File: src/rtl/tm_lif_pkg.sv
// Shared constants and arithmetic helpers for the time-multiplexed LIF neuron array.
package tm_lif_pkg;

  localparam int RST_ZERO = 0;
  localparam int RST_SUB  = 1;
  localparam int SAT_W    = 8;

  // Unsigned add clamped to the largest w-bit value (w at most 32).
  function automatic logic [31:0] sat_add(input logic [31:0] a,
                                          input logic [31:0] b,
                                          input int          w = SAT_W);
    logic [32:0] sum;
    logic [32:0] maxVal;
    sum    = {1'b0, a} + {1'b0, b};
    maxVal = (33'd1 << w) - 33'd1;
    return 32'((sum > maxVal) ? maxVal : sum);
  endfunction

endpackage

File: src/rtl/tm_lif_array_core.sv
// Combinational single-neuron update: leak, saturating integrate, threshold compare, post-spike reset.
module lif_update_core
  import tm_lif_pkg::*;
#(
  parameter int W          = 8,
  parameter int LEAK_SHIFT = 1,
  parameter int RESET_MODE = RST_ZERO
) (
  input  logic [W-1:0] i_state,
  input  logic [W-1:0] i_current,
  input  logic [W-1:0] i_thresh,
  input  logic         i_refr_nonzero,
  output logic [W-1:0] o_next_state,
  output logic         o_spike
);

  logic [W-1:0] w_leaked;
  logic [W-1:0] w_sum;

  assign w_leaked = i_state >> LEAK_SHIFT;
  assign w_sum    = W'(sat_add(32'(w_leaked), 32'(i_current), W));

  // A refractory neuron is forced silent and discharged, whatever current arrives.
  always_comb begin
    o_next_state = w_sum;
    o_spike      = 1'b0;
    if (i_refr_nonzero) begin
      o_next_state = '0;
    end else if (w_sum >= i_thresh) begin
      o_spike      = 1'b1;
      o_next_state = (RESET_MODE == RST_SUB) ? (w_sum - i_thresh) : '0;
    end
  end

endmodule

File: src/rtl/tm_lif_array.sv
// Time-multiplexed LIF neuron array: one shared update core sweeps all neurons, framing a spike vector per sweep.
module tm_lif_array
  import tm_lif_pkg::*;
#(
  parameter int N_NEURONS   = 8,
  parameter int W           = 8,
  parameter int LEAK_SHIFT  = 1,
  parameter int THRESH_INIT = 127,
  parameter int REFRACT     = 2,
  parameter int RESET_MODE  = 0,
  localparam int IW         = $clog2(N_NEURONS)
) (
  input  logic                 clk,
  input  logic                 rst,
  input  logic                 en,
  input  logic [W-1:0]         current_in,
  output logic [IW-1:0]        idx_out,
  input  logic                 thr_we,
  input  logic [IW-1:0]        thr_addr,
  input  logic [W-1:0]         thr_data,
  output logic [W-1:0]         state_out,
  output logic [IW-1:0]        state_idx,
  output logic [N_NEURONS-1:0] spike_out,
  output logic                 spike_valid
);

  localparam int RW = (REFRACT > 0) ? $clog2(REFRACT + 1) : 1;

  logic [IW-1:0]        r_slot;
  logic [W-1:0]         r_state [N_NEURONS];
  logic [RW-1:0]        r_refr  [N_NEURONS];
  logic [W-1:0]         r_thr   [N_NEURONS];
  logic [N_NEURONS-1:0] r_acc;

  logic [W-1:0]         w_nextState;
  logic                 w_spike;
  logic                 w_refrNonzero;
  logic                 w_last;
  logic                 w_thrInRange;
  logic [N_NEURONS-1:0] w_accNext;

  assign idx_out       = r_slot;
  assign w_refrNonzero = (r_refr[r_slot] != '0);
  assign w_last        = (r_slot == IW'(N_NEURONS - 1));
  assign w_thrInRange  = ({1'b0, thr_addr} < (IW + 1)'(N_NEURONS));

  lif_update_core #(
    .W          (W),
    .LEAK_SHIFT (LEAK_SHIFT),
    .RESET_MODE (RESET_MODE)
  ) u_core (
    .i_state        (r_state[r_slot]),
    .i_current      (current_in),
    .i_thresh       (r_thr[r_slot]),
    .i_refr_nonzero (w_refrNonzero),
    .o_next_state   (w_nextState),
    .o_spike        (w_spike)
  );

  always_comb begin
    w_accNext         = r_acc;
    w_accNext[r_slot] = w_spike;
  end

  // Threshold writes read-before-write: the core above already sees the old value this cycle.
  always_ff @(posedge clk) begin
    if (rst) begin
      r_slot      <= '0;
      r_acc       <= '0;
      spike_out   <= '0;
      spike_valid <= 1'b0;
      state_out   <= '0;
      state_idx   <= '0;
      for (int i = 0; i < N_NEURONS; i++) begin
        r_state[i] <= '0;
        r_refr[i]  <= '0;
        r_thr[i]   <= W'(THRESH_INIT);
      end
    end else begin
      spike_valid <= 1'b0;
      if (en) begin
        r_state[r_slot] <= w_nextState;
        if (w_refrNonzero) begin
          r_refr[r_slot] <= r_refr[r_slot] - RW'(1);
        end else if (w_spike) begin
          r_refr[r_slot] <= RW'(REFRACT);
        end
        state_out <= w_nextState;
        state_idx <= r_slot;
        if (w_last) begin
          r_slot      <= '0;
          spike_out   <= w_accNext;
          r_acc       <= '0;
          spike_valid <= 1'b1;
        end else begin
          r_slot <= r_slot + IW'(1);
          r_acc  <= w_accNext;
        end
      end
      if (thr_we && w_thrInRange) begin
        r_thr[thr_addr] <= thr_data;
      end
    end
  end

endmodule

File: config.mk
export PLATFORM = asap7
export DESIGN_NAME = tm_lif_array
export DESIGN_NICKNAME = d
export VERILOG_FILES = /design/src/rtl/tm_lif_pkg.sv /design/src/rtl/tm_lif_array_core.sv /design/src/rtl/tm_lif_array.sv
export SDC_FILE = /design/constraint.sdc
export NUM_CORES = 1
export LEC_CHECK = 0
export ABC_AREA = 1
export BUFFER_PORTS_ARGS = -buffer_cell BUFx2_ASAP7_75t_R
export CAP_MARGIN = 10
export CORE_ASPECT_RATIO = 2
export CORE_MARGIN = 3
export CORE_UTILIZATION = 60
export CORNER = BC
export DETAILED_ROUTE_END_ITERATION = 6
export PLACE_DENSITY = 0.81
export SLEW_MARGIN = 25
export SYNTH_ARGS = -nofsm -noshare
export SYNTH_HDL_FRONTEND = slang
export SYNTH_HIERARCHICAL = 1
export SYNTH_MINIMUM_KEEP_SIZE = 0
export SYNTH_SLANG_ARGS = --single-unit
File: constraint.sdc
# times in ps, capacitances in fF
create_clock -name clk -period 940 [get_ports clk]
set_input_delay 47 -clock clk [delete_from_list [all_inputs] [get_ports clk]]
set_output_delay 47 -clock clk [all_outputs]
set_load 2 [all_outputs]
* Word-level counts from Yosys, hierarchy flattened
Memories as Yosys holds them, arrays and structs flattened. A register that Yosys moved wholly into a read port is not among the register bits.
Index checks and enable logic that the tools add are counted.
** Storage, ports and cells
- Bits in registers :: 31
- RAM bits :: 144
- Output and inout bits :: 23
- Logic and storage cells :: 70
- Memories kept :: 3
- Input port bits :: 23
** Memories
- r_state :: depth 8, width 8, read ports 1, clocked after memory_dff 1, wr ports 8, RTL line tm_lif_array.sv:30 : logic [W-1:0] r_state [N_NEURONS];
- r_thr :: depth 8, width 8, read ports 1, clocked after memory_dff 1, wr ports 8, RTL line tm_lif_array.sv:32 : logic [W-1:0] r_thr [N_NEURONS];
- r_refr :: depth 8, width 2, read ports 1, clocked after memory_dff 1, wr ports 8, RTL line tm_lif_array.sv:31 : logic [RW-1:0] r_refr [N_NEURONS];
** Cells by class
- Magnitude comparators :: 4
- Bitwise operators :: 2
- Reductions and logical operators :: 7
- Add/sub/neg operators :: 3
- Multiplexer cells :: 44
- Equality and inequality tests :: 1
** Operators by type and width (number)
- two-way mux 8 bit :: 6
- two-way mux 3 bit :: 10
- two-way mux 1 bit :: 24
- OR reduction 8 bit :: 2
- adder 7 x 8 -> 9 bit :: 1
- greater-than comparator 9 x 8 -> 1 bit, second input constant :: 1
- bitwise mux 8 bit :: 1
- >= comparator 8 bit :: 1
- < comparator 3 x 4 -> 1 bit, second input constant :: 1
- two-way mux 2 bit :: 2
- OR reduction 2 bit :: 2
- adder 3 x 1 -> 3 bit, second input constant :: 1
- demux 1 bit (select 3 bit) :: 1
- equality test 3 bit, second input constant :: 1
- >= comparator 3 x 1 -> 1 bit, second input constant :: 1
- AND reduction 2 bit :: 1
- nonzero test 2 bit :: 1
- subtractor 2 x 1 -> 2 bit, second input constant :: 1
- logical AND 1 bit :: 1
- inverter 1 bit :: 1
- OR 1 bit :: 1

* Depth between registers and ports, before layout
Gate-level depths: netlist of the first run.
- Depth after elaboration :: 14
- Depth in mapped cells :: 29
- Mapped depth without buffers :: 22

* Cells and area by module
Netlist of the first run, hierarchy kept.
** Modules (own cells, without submodules)
- tm_lif_array :: area an instance 117.179 µm², cells each 904, seq. area each 51.613 µm², times used 1
- lif_update_core :: area an instance 12.918 µm², cells each 127, seq. area each 0.000 µm², times used 1

* Worst setup path before layout of the first run
Ideal clock, no wire load.
- Path type :: register to register
- From :: register with a tool-made name
- To :: register r_acc[3]
- Stages on the path, launching flop included :: 28
- Required time :: 925.0 ps
- Buffers on the path :: 8
- Data arrival time :: 471.1 ps
- Slack :: 453.8 ps
- Library setup time :: 15.0 ps
- Clock period less this slack :: 486.2 ps
- Path through :: DFFHQNx1 -> BUFx6f -> BUFx12f -> BUFx2 -> BUFx2 -> AO21x1 -> AO21x1 -> AO21x1 -> NAND2x1 -> XOR2x2 -> NAND2x2 -> NOR2x1 -> NAND2x1 -> AOI21x1 -> INVx2 -> BUFx6f -> NAND2x1 -> XOR2x1 -> AOI21x1 -> NAND2x1 -> OAI21x1 -> BUFx6f -> AND2x4 -> BUFx2 -> BUFx2 -> AO21x1 -> AO22x1 -> AND2x2
** RTL lines
- to (signal assigned) :: RTL line tm_lif_array.sv:97 : r_acc <= w_accNext;
- to (decl) :: RTL line tm_lif_array.sv:33 : logic [N_NEURONS-1:0] r_acc;

==> flow_summary.rst, run 1 <==
.. list-table::
   :header-rows: 1

   * - Metric
     - Value
   * - Type of destination of the critical path
     - register
   * - Detailed placement HPWL
     - 1.979 mm
   * - Max Fclk
     - 1674 MHz
   * - Maximum buffer depth of the clock tree
     - 2
   * - Area post-placement
     - 127.6 um^2
   * - Non-Filler Instances
     - 1,155
   * - Number of top-level pins
     - 46
   * - Clock edge transition at the registers on the reported setup and hold paths
     - 14 ps
   * - Wire length of the first global-routing pass
     - 4.117 mm
   * - Final weighted congestion in routability-driven placement
     - 0.5902
   * - Cell area after layout
     - 134.2 um^2
   * - Number of detailed-route iterations in the first pass
     - 4
   * - Total CTS buffers
     - 17
   * - Initial core utilization
     - 61.88%
   * - Placed instance count
     - 1,123
   * - Total nets after synthesis
     - 1,020
   * - TritonCTS clock tree
     - built
   * - PortBufs
     - 45
   * - Mean number of vias per cell
     - 7.398
   * - Hold violation count in the final report
     - 0
   * - Origin of the worst min-delay path
     - thr_data[7]
   * - Post-synthesis instance area
     - 125.5 um^2
   * - Area inside the core boundary
     - 202.8 um^2
   * - Critical path required time
     - 992 ps
   * - Count of fill cells added during filler insertion
     - 1,110
   * - Final setup violating endpoints
     - 0
   * - DRC violation count after routing
     - 0
   * - Post-CTS Resized
     - 0
   * - Global-route usage over all layers
     - 7.428%
   * - Width of the die
     - 16.23 um
   * - Worst hold-check path type
     - in2reg
   * - Root buf cell
     - BUFx4_ASAP7_75t_R
   * - Vias in the first global route
     - 8,196
   * - Worst hold slack
     - 5.091 ps
   * - Maximum clock skew at final layout
     - 5.396 ps
   * - Amount of wire on M4 after detailed routing
     - 181 um
   * - Post-Route WL
     - 2.655 mm
   * - Number of warnings printed during yosys synthesis
     - 33
   * - Biggest fanout along the worst timing path
     - 39
   * - Share of final-layout standard cells stronger than drive strength 1
     - 14.50%
   * - Worst max-slew margin expressed relative to the limit
     - 36.63%
   * - Area growth from synthesis to layout
     - 6.900%
   * - Switching part of the total power
     - 32.48%
   * - Overflow left after global routing
     - 0
   * - Avg Inst Size Synth
     - 0.1260 um^2
   * - Result of the run
     - complete, no violations
   * - Critical setup path kind
     - reg2reg
   * - Transition time at the pin with the least slew margin
     - 202.8 ps
   * - Final period demand of the worst path
     - 597.5 ps
   * - Critical path arrival
     - 649 ps
   * - ANT cells
     - 0
   * - IR drop worst, VDD
     - 2.496 mV
   * - Clock network fraction of design power
     - 37.0%
   * - Die footprint
     - 429.3 um^2
   * - Unrepaired setup endpoints after global routing
     - false
   * - Int Power
     - 0.4970 mW
   * - Final count of pins violating max slew
     - 0
   * - Crit path launch type
     - register
   * - Cell area power density
     - 5487 nW/um^2
   * - Synth Instances
     - 996
   * - Row count
     - 74
   * - Wire length the detailed router placed on M2
     - 793 um
   * - Die Y-Extent
     - 26.45 um
   * - Combinational cell fraction of total power
     - 23.3%
   * - Routed length on M3
     - 1.623 mm
   * - Buffer count from post-CTS setup fixing
     - 0
   * - Hold-fix buffer count after cts
     - 0
   * - Sequential group share of total power
     - 39.7%
   * - MaxCap Viol Count
     - 0
   * - Maximum number of pins on one net before global-route repair
     - 74
   * - Post-route antenna net violation count
     - 0
   * - Fraction of the cycle the final worst path needs
     - 63.56%
   * - Final core occ
     - 66.15%
   * - Number of clock sinks
     - 169
   * - Leakage power summed over all cells
     - 83.60 nW
   * - Wire length per cell
     - 2.299 um
   * - Post-route setup TNS
     - 0 ps
   * - Later-pin clock latency in the skew report
     - 65 ps
   * - Violation count after the first detailed-route iteration
     - 179
   * - # H-tree levels
     - 4
   * - NumNets Final
     - 1,018
   * - DR vias
     - 8,545
   * - Switching power of the nets
     - 0.2392 mW
[cell usage in the layout, fill, tap and decap left out, types with 33 or more instances in the layout]
cell,n
AO32x1_ASAP7_75t_R,64
BUFx2_ASAP7_75t_R,46
AO21x1_ASAP7_75t_R,158
AOI22x1_ASAP7_75t_R,57
INVx1_ASAP7_75t_R,153
NOR2x1_ASAP7_75t_R,46
DFFHQNx1_ASAP7_75t_R,168
NAND2x1_ASAP7_75t_R,82
AOI21x1_ASAP7_75t_R,33
OAI21x1_ASAP7_75t_R,47
[critical path, stage by stage, from the launching register on]
cell                  delay [ps]
DFFHQNx1_ASAP7_75t_R          36
BUFx3_ASAP7_75t_R             37
INVx2_ASAP7_75t_R             70
AO21x1_ASAP7_75t_R            29
AO21x1_ASAP7_75t_R            17
AO21x1_ASAP7_75t_R            17
NAND2x1_ASAP7_75t_R           20
XOR2x2_ASAP7_75t_R            30
NAND2x2_ASAP7_75t_R           11
NOR2x1_ASAP7_75t_R            10
NAND2x1_ASAP7_75t_R           14
AOI21x1_ASAP7_75t_R           13
INVx2_ASAP7_75t_R             24
OAI21x1_ASAP7_75t_R           21
NAND2x1_ASAP7_75t_R           16
INVx1_ASAP7_75t_R              9
NOR2x1_ASAP7_75t_R            12
NAND2x1_ASAP7_75t_R            8
OAI21x1_ASAP7_75t_R           41
AND2x4_ASAP7_75t_R            31
INVx1_ASAP7_75t_R             41
AOI21x1_ASAP7_75t_R           21
NAND2x1_ASAP7_75t_R           11
OAI21x1_ASAP7_75t_R            7
[registers in the layout, summed over array words and instances (netlist names), 3 cells and up, named ones only]
| register | flops |
|---|---|
| r_thr | 64 |
| r_state | 56 |
| r_refr | 16 |
| spike_out | 8 |
| state_out | 8 |
| r_acc | 7 |
| idx_out | 3 |
| state_idx | 3 |
[through the flow]
stage | total power [mW] | setup WS, ps
after floorplan | 0.4553 | 456.3
after global placement | 0.4714 | 364.2
after detailed placement | 0.4722 | 362.0
after CTS | 0.7371 | 360.1
after global routing | 0.7525 | 326.5
final | 0.7362 | 342.5
[routing by layer]
layer	track usage, %	part of all wire (%)
M2	12.17	30
M3	18.98	61
M4	2.344	6.8
M5	1.615	2.1
M6	0	0
M7	0	0
[cell type report]
class	count	area, um^2	area share (%)
multi-input combinational	598	63.32	47.19
sequential	169	49.30	36.74
inverter	160	7.159	5.335
clock buffer	22	4.782	3.564
tap	148	4.316	3.216
timing repair buffer	48	3.543	2.640
clock inverter	10	1.764	1.315
[final timing paths]
| path | to | slack [ps] | cells after the start |
|---|---|---|---|
| max | r_refr[6][1]$_SDFFCE_PN0P_ | 343 | 23 |
| min | r_thr[5][7]$_SDFFCE_PN0P_ | 5 | 2 |
| max reg2reg | r_refr[6][1]$_SDFFCE_PN0P_ | 343 | 23 |
| min reg2reg | r_thr[7][0]$_SDFFCE_PN1P_ | 35 | 1 |
[power by group through the flow]
stage | Clock, mW | Combinational [mW] | Sequential [mW]
after floorplan | 0 | 0.156 | 0.299
after global placement | 0 | 0.170 | 0.301
after detailed placement | 0 | 0.171 | 0.302
after CTS | 0.273 | 0.171 | 0.292
after global routing | 0.282 | 0.178 | 0.293
final | 0.273 | 0.171 | 0.292
Power figures use the tool's default switching activity.
==> inputs of run 2 (changes only) <==
clock period = 595 ps   (was 940 ps; I/O delays follow)
==> flow_summary.rst, run 2 (same netlist as run 1, synthesis figures left out) <==
.. list-table::
   :header-rows: 1

   * - Metric
     - Value
   * - Result of the run
     - complete, no violations
   * - Vias in the first global route
     - 8,192 (-0.049%)
   * - # H-tree levels
     - 4 (unchanged)
   * - Clock network fraction of design power
     - 37.1% (about the same)
   * - Final setup violating endpoints
     - 0 (unchanged)
   * - Max stage delay cell, worst path
     - DFFHQNx2_ASAP7_75t_R
   * - Final period demand of the worst path
     - 557.9 ps (-39.57 ps)
   * - Leakage power summed over all cells
     - 84.25 nW (+0.78%)
   * - Worst hold-check path type
     - in2reg
   * - Final weighted congestion in routability-driven placement
     - 0.5696 (-3.5%)
   * - Clock edge transition at the registers on the reported setup and hold paths
     - 16 ps (+2 ps)
   * - Number of top-level pins
     - 46 (unchanged)
   * - DR vias
     - 8,604 (+0.69%)
   * - Flip-flop count of the largest register after layout
     - 64 (unchanged)
   * - Slowest cell delay on critical path
     - 50 ps (-20 ps)
   * - Maximum clock skew at final layout
     - 5.019 ps (-0.3765 ps)
   * - Total CTS buffers
     - 17 (unchanged)
   * - Most frequent cell on the critical path
     - NAND2x1_ASAP7_75t_R
   * - Number of detailed-route iterations in the first pass
     - 4 (unchanged)
   * - Critical path arrival
     - 610 ps (-39 ps)
   * - Area post-placement
     - 128.0 um^2 (+0.25%)
   * - Most common library cell in the layout ignoring fill and taps
     - DFFHQNx1_ASAP7_75t_R
   * - Final count of pins violating max slew
     - 0 (unchanged)
   * - Maximum buffer depth of the clock tree
     - 2 (unchanged)
   * - Share of final-layout standard cells stronger than drive strength 1
     - 15.09% (+0.59 points)
   * - Die Y-Extent
     - 26.45 um (unchanged)
   * - Register containing the most flip-flops in the final layout
     - r_thr
   * - Post-CTS Resized
     - 0 (unchanged)
   * - Wire length per cell
     - 2.312 um (+0.60%)
   * - Switching part of the total power
     - 31.58% (-0.90 points)
   * - Later-pin clock latency in the skew report
     - 65 ps (about the same)
   * - Root buf cell
     - BUFx4_ASAP7_75t_R
   * - Type of destination of the critical path
     - register
   * - Critical path required time
     - 647 ps (-345 ps)
   * - Worst reg-to-reg setup slack
     - 37 ps (-305 ps)
   * - Critical setup path kind
     - reg2reg
   * - Overflow left after global routing
     - 0 (unchanged)
   * - Cell area power density
     - 8678 nW/um^2 (+58%)
   * - Transition time at the pin with the least slew margin
     - 170.3 ps (-32.47 ps)
   * - Violation count after the first detailed-route iteration
     - 213 (+19%)
   * - Hold violation count in the final report
     - 0 (unchanged)
   * - Endpoint of the lowest-slack register-to-register path
     - r_refr[5][1]$_SDFFCE_PN0P_
   * - Setup slack after placement
     - 75.39 ps (-286.6 ps)
   * - Buffer count from post-CTS setup fixing
     - 0 (unchanged)
   * - Final core occ
     - 66.28% (+0.13 points)
   * - Non-Filler Instances
     - 1,162 (+0.61%)
   * - Detailed placement HPWL
     - 1.970 mm (-0.42%)
   * - Switching power of the nets
     - 0.3685 mW (+54%)
   * - Row count
     - 74 (unchanged)
   * - Area growth from synthesis to layout
     - 7.109%
   * - Worst hold slack
     - 1.043 ps (-4.048 ps)
   * - Unrepaired setup endpoints after global routing
     - false
   * - Die footprint
     - 429.3 um^2 (unchanged)
   * - Number of clock sinks
     - 169 (unchanged)
   * - Post-route setup slack
     - 37.10 ps (-305.4 ps)
   * - Crit path launch type
     - register
   * - IR drop worst, VDD
     - 4.211 mV (+69%)
   * - Reg2reg path depth
     - 22 (-4.3%)
   * - MaxCap Viol Count
     - 0 (unchanged)
   * - Most frequent cells in the layout
     - 168 x DFFHQNx1_ASAP7_75t_R, 158 x AO21x1_ASAP7_75t_R, 153 x INVx1_ASAP7_75t_R
   * - Int Power
     - 0.7981 mW (+61%)
   * - NumNets Final
     - 1,025 (+0.69%)
   * - ANT cells
     - 0 (unchanged)
   * - DRC violation count after routing
     - 0 (unchanged)
   * - Initial core utilization
     - 61.88% (unchanged)
   * - Total power consumption of the routed design
     - 1.167 mW (+58%)
   * - Ordered list of cells on the worst path
     - BUFx6f > AO21x1 > AO21x1 > AO21x1 > NAND2x1 > XOR2x2 > NAND2x2 > NOR2x1 > NAND2x1 > AOI21x1 > INVx2 > OAI21x1 > NAND2x1 > INVx1 > NOR2x1 > NAND2x1 > OAI21x1 > AND2x4 > INVx1 > AOI21x1 > NAND2x1 > OAI21x1
   * - Worst setup path end
     - r_refr[5][1]$_SDFFCE_PN0P_
   * - Maximum number of pins on one net before global-route repair
     - 75 (+1.4%)
   * - TritonCTS clock tree
     - built
   * - PortBufs
     - 45 (unchanged)
   * - Area inside the core boundary
     - 202.8 um^2 (unchanged)
   * - Post-route antenna net violation count
     - 0 (unchanged)
   * - Width of the die
     - 16.23 um (unchanged)
   * - Placed instance count
     - 1,126 (+0.27%)
   * - Biggest fanout along the worst timing path
     - 74 (+90%)
   * - Mean number of vias per cell
     - 7.404 (about the same)
   * - Sequential group share of total power
     - 39.4% (-0.3 points)
   * - Worst max-slew margin expressed relative to the limit
     - 46.78% (+10 points)
   * - Largest registers ranked by flip-flop count
     - r_thr: 64 flops, r_state: 56 flops, r_refr: 16 flops
   * - Cell area after layout
     - 134.4 um^2 (+0.20%)
   * - Global-route usage over all layers
     - 7.524% (+0.096 points)
   * - Post-Route WL
     - 2.687 mm (+1.2%)
   * - Post-route setup TNS
     - 0 ps (unchanged)
   * - Combinational cell fraction of total power
     - 23.4% (about the same)
   * - Fraction of the cycle the final worst path needs
     - 93.76% (+30 points)
   * - Max Fclk
     - 1792 MHz (+7.1%)
   * - Wire length of the first global-routing pass
     - 4.174 mm (+1.4%)
## run 2: final cells by class
cell class,instances,area (um^2)
flip-flops and latches,169,49.30
well taps,148,4.316
multi-input cells,598,63.32
fillers,1096,68.39
inverters,160,7.159
clock buffers,25,5.205
clock inverters,7,0.9914
repair buffers,55,4.155
## run 2: how the worst min path moves through the flow
stage / start / endpoint / slack (ps) / cells past startpoint
final: thr_data[2] / r_thr[4][2]$_SDFFCE_PN1P_ / 1 / 3
after global routing: thr_data[2] / r_thr[0][2]$_SDFFCE_PN1P_ / 0.07 / 3
after CTS: thr_data[2] / r_thr[0][2]$_SDFFCE_PN1P_ / 0.7 / 3
after detailed placement: r_thr[7][1]$_SDFFCE_PN1P_ / r_thr[7][1]$_SDFFCE_PN1P_ / 35 / 1
after global placement: r_thr[7][4]$_SDFFCE_PN1P_ / r_thr[7][4]$_SDFFCE_PN1P_ / 34 / 1
after floorplan: r_thr[3][0]$_SDFFCE_PN1P_ / r_thr[3][0]$_SDFFCE_PN1P_ / 34 / 1
## run 2: worst max-delay path: cells and delay by family, from the launching register on
family          cells  cell delay (ps)
compound gates      8              168
simple gates        9              136
buf+inv             4               96
flops               1               50
xor+xnor            1               31
## run 2: what timing repair did
item                                    CTS  global route
hold buffers                              4             0
hold endpoints to repair                  9             0
endpoints found under the setup margin    0             0
## run 2: power by group through the flow
stage | Sequential, mW | Combinational, mW | Clock (mW)
global route | 0.461 | 0.284 | 0.445
global placement | 0.474 | 0.269 | 0
floorplan | 0.473 | 0.247 | 0
finish | 0.460 | 0.273 | 0.433
CTS | 0.461 | 0.272 | 0.433
detailed placement | 0.475 | 0.271 | 0
## run 2: layer usage
layer,wire (um),share of wire (%),track usage (%),up-vias
M3,1597,59,18.62,398
M5,90,3.3,2.423,0
M7,0,0,0,-
M1,-,-,-,3408
M2,775,29,12.34,4735
M4,223,8.3,2.371,63
M6,0,0,0,0
==> inputs of run 3 (changes only) <==
HOLD_SLACK_MARGIN = 8.0   (was default)
==> flow_summary.rst, run 3 (same netlist as run 1, synthesis figures left out) <==
.. list-table::
   :header-rows: 1

   * - Metric
     - Value
   * - TritonCTS clock tree
     - built
   * - Root buf cell
     - BUFx4_ASAP7_75t_R
   * - Hold violation count in the final report
     - 0 (unchanged)
   * - Share of final-layout standard cells stronger than drive strength 1
     - 15.75% (+0.66 points)
   * - Max Fclk
     - 1795 MHz (+0.15%)
   * - DRC violation count after routing
     - 0 (unchanged)
   * - Row count
     - 74 (unchanged)
   * - Cell area power density
     - 8647 nW/um^2 (-0.36%)
   * - Number of clock sinks
     - 169 (unchanged)
   * - Width of the die
     - 16.23 um (unchanged)
   * - Count of fill cells added during filler insertion
     - 1,092 (-0.36%)
   * - Die Y-Extent
     - 26.45 um (unchanged)
   * - Setup slack after placement
     - 75.39 ps (unchanged)
   * - Post-Route WL
     - 2.698 mm (+0.41%)
   * - Global-route usage over all layers
     - 7.555% (+0.031 points)
   * - ANT cells
     - 0 (unchanged)
   * - Unrepaired setup endpoints after global routing
     - false
   * - Initial core utilization
     - 61.88% (unchanged)
   * - Overflow left after global routing
     - 0 (unchanged)
   * - Most frequent cell on the critical path
     - NAND2x1_ASAP7_75t_R
   * - Wire length per cell
     - 2.306 um (-0.28%)
   * - Later-pin clock latency in the skew report
     - 66 ps (about the same)
   * - Number of top-level pins
     - 46 (unchanged)
   * - Most common library cell in the layout ignoring fill and taps
     - DFFHQNx1_ASAP7_75t_R
   * - Family with the most delay on the worst path
     - compound AO/OA/AOI/OAI gates
   * - Wire length the detailed router placed on M2
     - 778 um (+0.39%)
   * - Final core occ
     - 66.57% (+0.29 points)
   * - Maximum buffer depth of the clock tree
     - 2 (unchanged)
   * - Slowest cell delay on critical path
     - 50 ps (about the same)
   * - Area inside the core boundary
     - 202.8 um^2 (unchanged)
   * - Violation count after the first detailed-route iteration
     - 209 (-1.9%)
   * - Type of destination of the critical path
     - register
   * - Routed length on M3
     - 1.597 mm (unchanged)
   * - Number of detailed-route iterations in the first pass
     - 4 (unchanged)
   * - MaxCap Viol Count
     - 0 (unchanged)
   * - Amount of wire on M4 after detailed routing
     - 224 um (+0.45%)
   * - Final setup violating endpoints
     - 0 (unchanged)
   * - Total CTS buffers
     - 17 (unchanged)
   * - Area growth from synthesis to layout
     - 7.573%
   * - Maximum number of pins on one net before global-route repair
     - 75 (unchanged)
   * - Worst max-slew margin expressed relative to the limit
     - 47.66% (+0.88 points)
   * - Result of the run
     - complete, no violations
   * - Die footprint
     - 429.3 um^2 (unchanged)
   * - NumNets Final
     - 1,033 (+0.78%)
   * - Fraction of the cycle the final worst path needs
     - 93.63% (-0.14 points)
   * - Transition time at the pin with the least slew margin
     - 167.5 ps (-2.815 ps)
   * - Post-route setup slack
     - 37.91 ps (+0.8098 ps)
   * - Register containing the most flip-flops in the final layout
     - r_thr
   * - Biggest fanout along the worst timing path
     - 74 (unchanged)
   * - Most frequent cells in the layout
     - 168 x DFFHQNx1_ASAP7_75t_R, 158 x AO21x1_ASAP7_75t_R, 153 x INVx1_ASAP7_75t_R
   * - DR vias
     - 8,640 (+0.42%)
   * - Flip-flop count of the largest register after layout
     - 64 (unchanged)
   * - Buffer count from post-CTS setup fixing
     - 0 (unchanged)
   * - PortBufs
     - 45 (unchanged)
   * - Final count of pins violating max slew
     - 0 (unchanged)
   * - Total buffers and inverters traversed by the critical path
     - 4 (unchanged)
   * - IR drop worst, VDD
     - 4.204 mV (-0.18%)
   * - Mean number of vias per cell
     - 7.385 (-0.27%)
   * - Wire length of the first global-routing pass
     - 4.193 mm (+0.46%)
   * - Largest registers ranked by flip-flop count
     - r_thr: 64 flops, r_state: 56 flops, r_refr: 16 flops
   * - Critical path required time
     - 647 ps (about the same)
   * - Total power consumption of the routed design
     - 1.168 mW (about the same)
   * - Final period demand of the worst path
     - 557.1 ps (-0.8098 ps)
   * - Post-route antenna net violation count
     - 0 (unchanged)
   * - Critical path arrival
     - 609 ps (about the same)
   * - Maximum clock skew at final layout
     - 5.713 ps (+0.6934 ps)
   * - Detailed placement HPWL
     - 1.970 mm (unchanged)
   * - Worst hold-check path type
     - in2reg
   * - Clock edge transition at the registers on the reported setup and hold paths
     - 13 ps (-3 ps)
   * - Post-route setup TNS
     - 0 ps (unchanged)
   * - Max Used Layer
     - M5
   * - Origin of the worst min-delay path
     - thr_data[7]
   * - # H-tree levels
     - 4 (unchanged)
   * - Ordered list of cells on the worst path
     - BUFx6f > AO21x1 > AO21x1 > AO21x1 > NAND2x1 > XOR2x2 > NAND2x2 > NOR2x1 > NAND2x1 > AOI21x1 > INVx2 > OAI21x1 > NAND2x1 > INVx1 > NOR2x1 > NAND2x1 > OAI21x1 > AND2x4 > INVx1 > AOI21x1 > NAND2x1 > OAI21x1
   * - Max stage delay cell, worst path
     - DFFHQNx2_ASAP7_75t_R
   * - Final weighted congestion in routability-driven placement
     - 0.5696 (unchanged)
   * - Critical setup path kind
     - reg2reg
   * - Worst hold slack
     - 13.58 ps (+12.54 ps)
   * - Vias in the first global route
     - 8,262 (+0.85%)
   * - Leakage power summed over all cells
     - 84.60 nW (+0.41%)
   * - Crit path launch type
     - register
run 3: cell types whose count changed in the layout (fill, tap and decap cells not counted), sizes merged:
cell / before / now
BUF: 80 / 88
run 3: layer usage:
layer / GRT usage, % / vias up
M6: 0 / 0
M1: - / 3423
M2: 12.39 / 4716
M7: 0 / -
M4: 2.353 / 77
M3: 18.71 / 424
M5: 2.450 / 0
run 3: worst paths after layout:
path | cells past startpoint | endpoint | slack (ps)
min | 4 | r_thr[4][7]$_SDFFCE_PN0P_ | 14
max | 22 | r_refr[5][1]$_SDFFCE_PN0P_ | 38
max reg2reg | 22 | r_refr[5][1]$_SDFFCE_PN0P_ | 38
min reg2reg | 1 | r_thr[7][2]$_SDFFCE_PN1P_ | 35
run 3: power breakdown:
group	switching, mW	internal (mW)	total (mW)
Combinational	0.181	0.0933	0.274
Clock	0.177	0.256	0.433
Sequential	0.0100	0.450	0.460
Total	0.368	0.799	1.17
run 3: cell type report:
type | count | area [um^2] | area share, %
well taps | 148 | 4.316 | 3.196
clock buffers | 25 | 5.205 | 3.855
clock inverters | 7 | 0.9914 | 0.7343
repair buffers | 63 | 4.739 | 3.509
flip-flops and latches | 169 | 49.30 | 36.51
inverters | 160 | 7.159 | 5.302
multi-input cells | 598 | 63.32 | 46.90
run 3: per-stage QoR:
| stage | instance area [um^2] | cells |
|---|---|---|
| 2_1_floorplan | 125.5 | 996 |
| 3_3_place_gp | 128.0 | 1126 |
| 3_5_place_dp | 128.0 | 1126 |
| 4_1_cts | 135.0 | 1169 |
| 5_1_grt | 135.0 | 1170 |
| 6_report | 135.0 | 1170 |
run 3: repair_timing:
action / CTS / global route
hold buffers: 11 / 1
endpoints found under the hold margin: 69 / 1
resized for setup: 0 / 0
run 3: worst reg2reg max path, stage by stage, from the launching register on:
cell	delay, ps
DFFHQNx2_ASAP7_75t_R	50
BUFx6f_ASAP7_75t_R	24
AO21x1_ASAP7_75t_R	81
AO21x1_ASAP7_75t_R	16
AO21x1_ASAP7_75t_R	18
NAND2x1_ASAP7_75t_R	21
XOR2x2_ASAP7_75t_R	32
NAND2x2_ASAP7_75t_R	12
NOR2x1_ASAP7_75t_R	11
NAND2x1_ASAP7_75t_R	14
AOI21x1_ASAP7_75t_R	13
INVx2_ASAP7_75t_R	25
OAI21x1_ASAP7_75t_R	22
NAND2x1_ASAP7_75t_R	16
INVx1_ASAP7_75t_R	9
NOR2x1_ASAP7_75t_R	13
NAND2x1_ASAP7_75t_R	9
OAI21x1_ASAP7_75t_R	40
AND2x4_ASAP7_75t_R	32
INVx1_ASAP7_75t_R	44
AOI21x1_ASAP7_75t_R	24
NAND2x1_ASAP7_75t_R	11
OAI21x1_ASAP7_75t_R	7
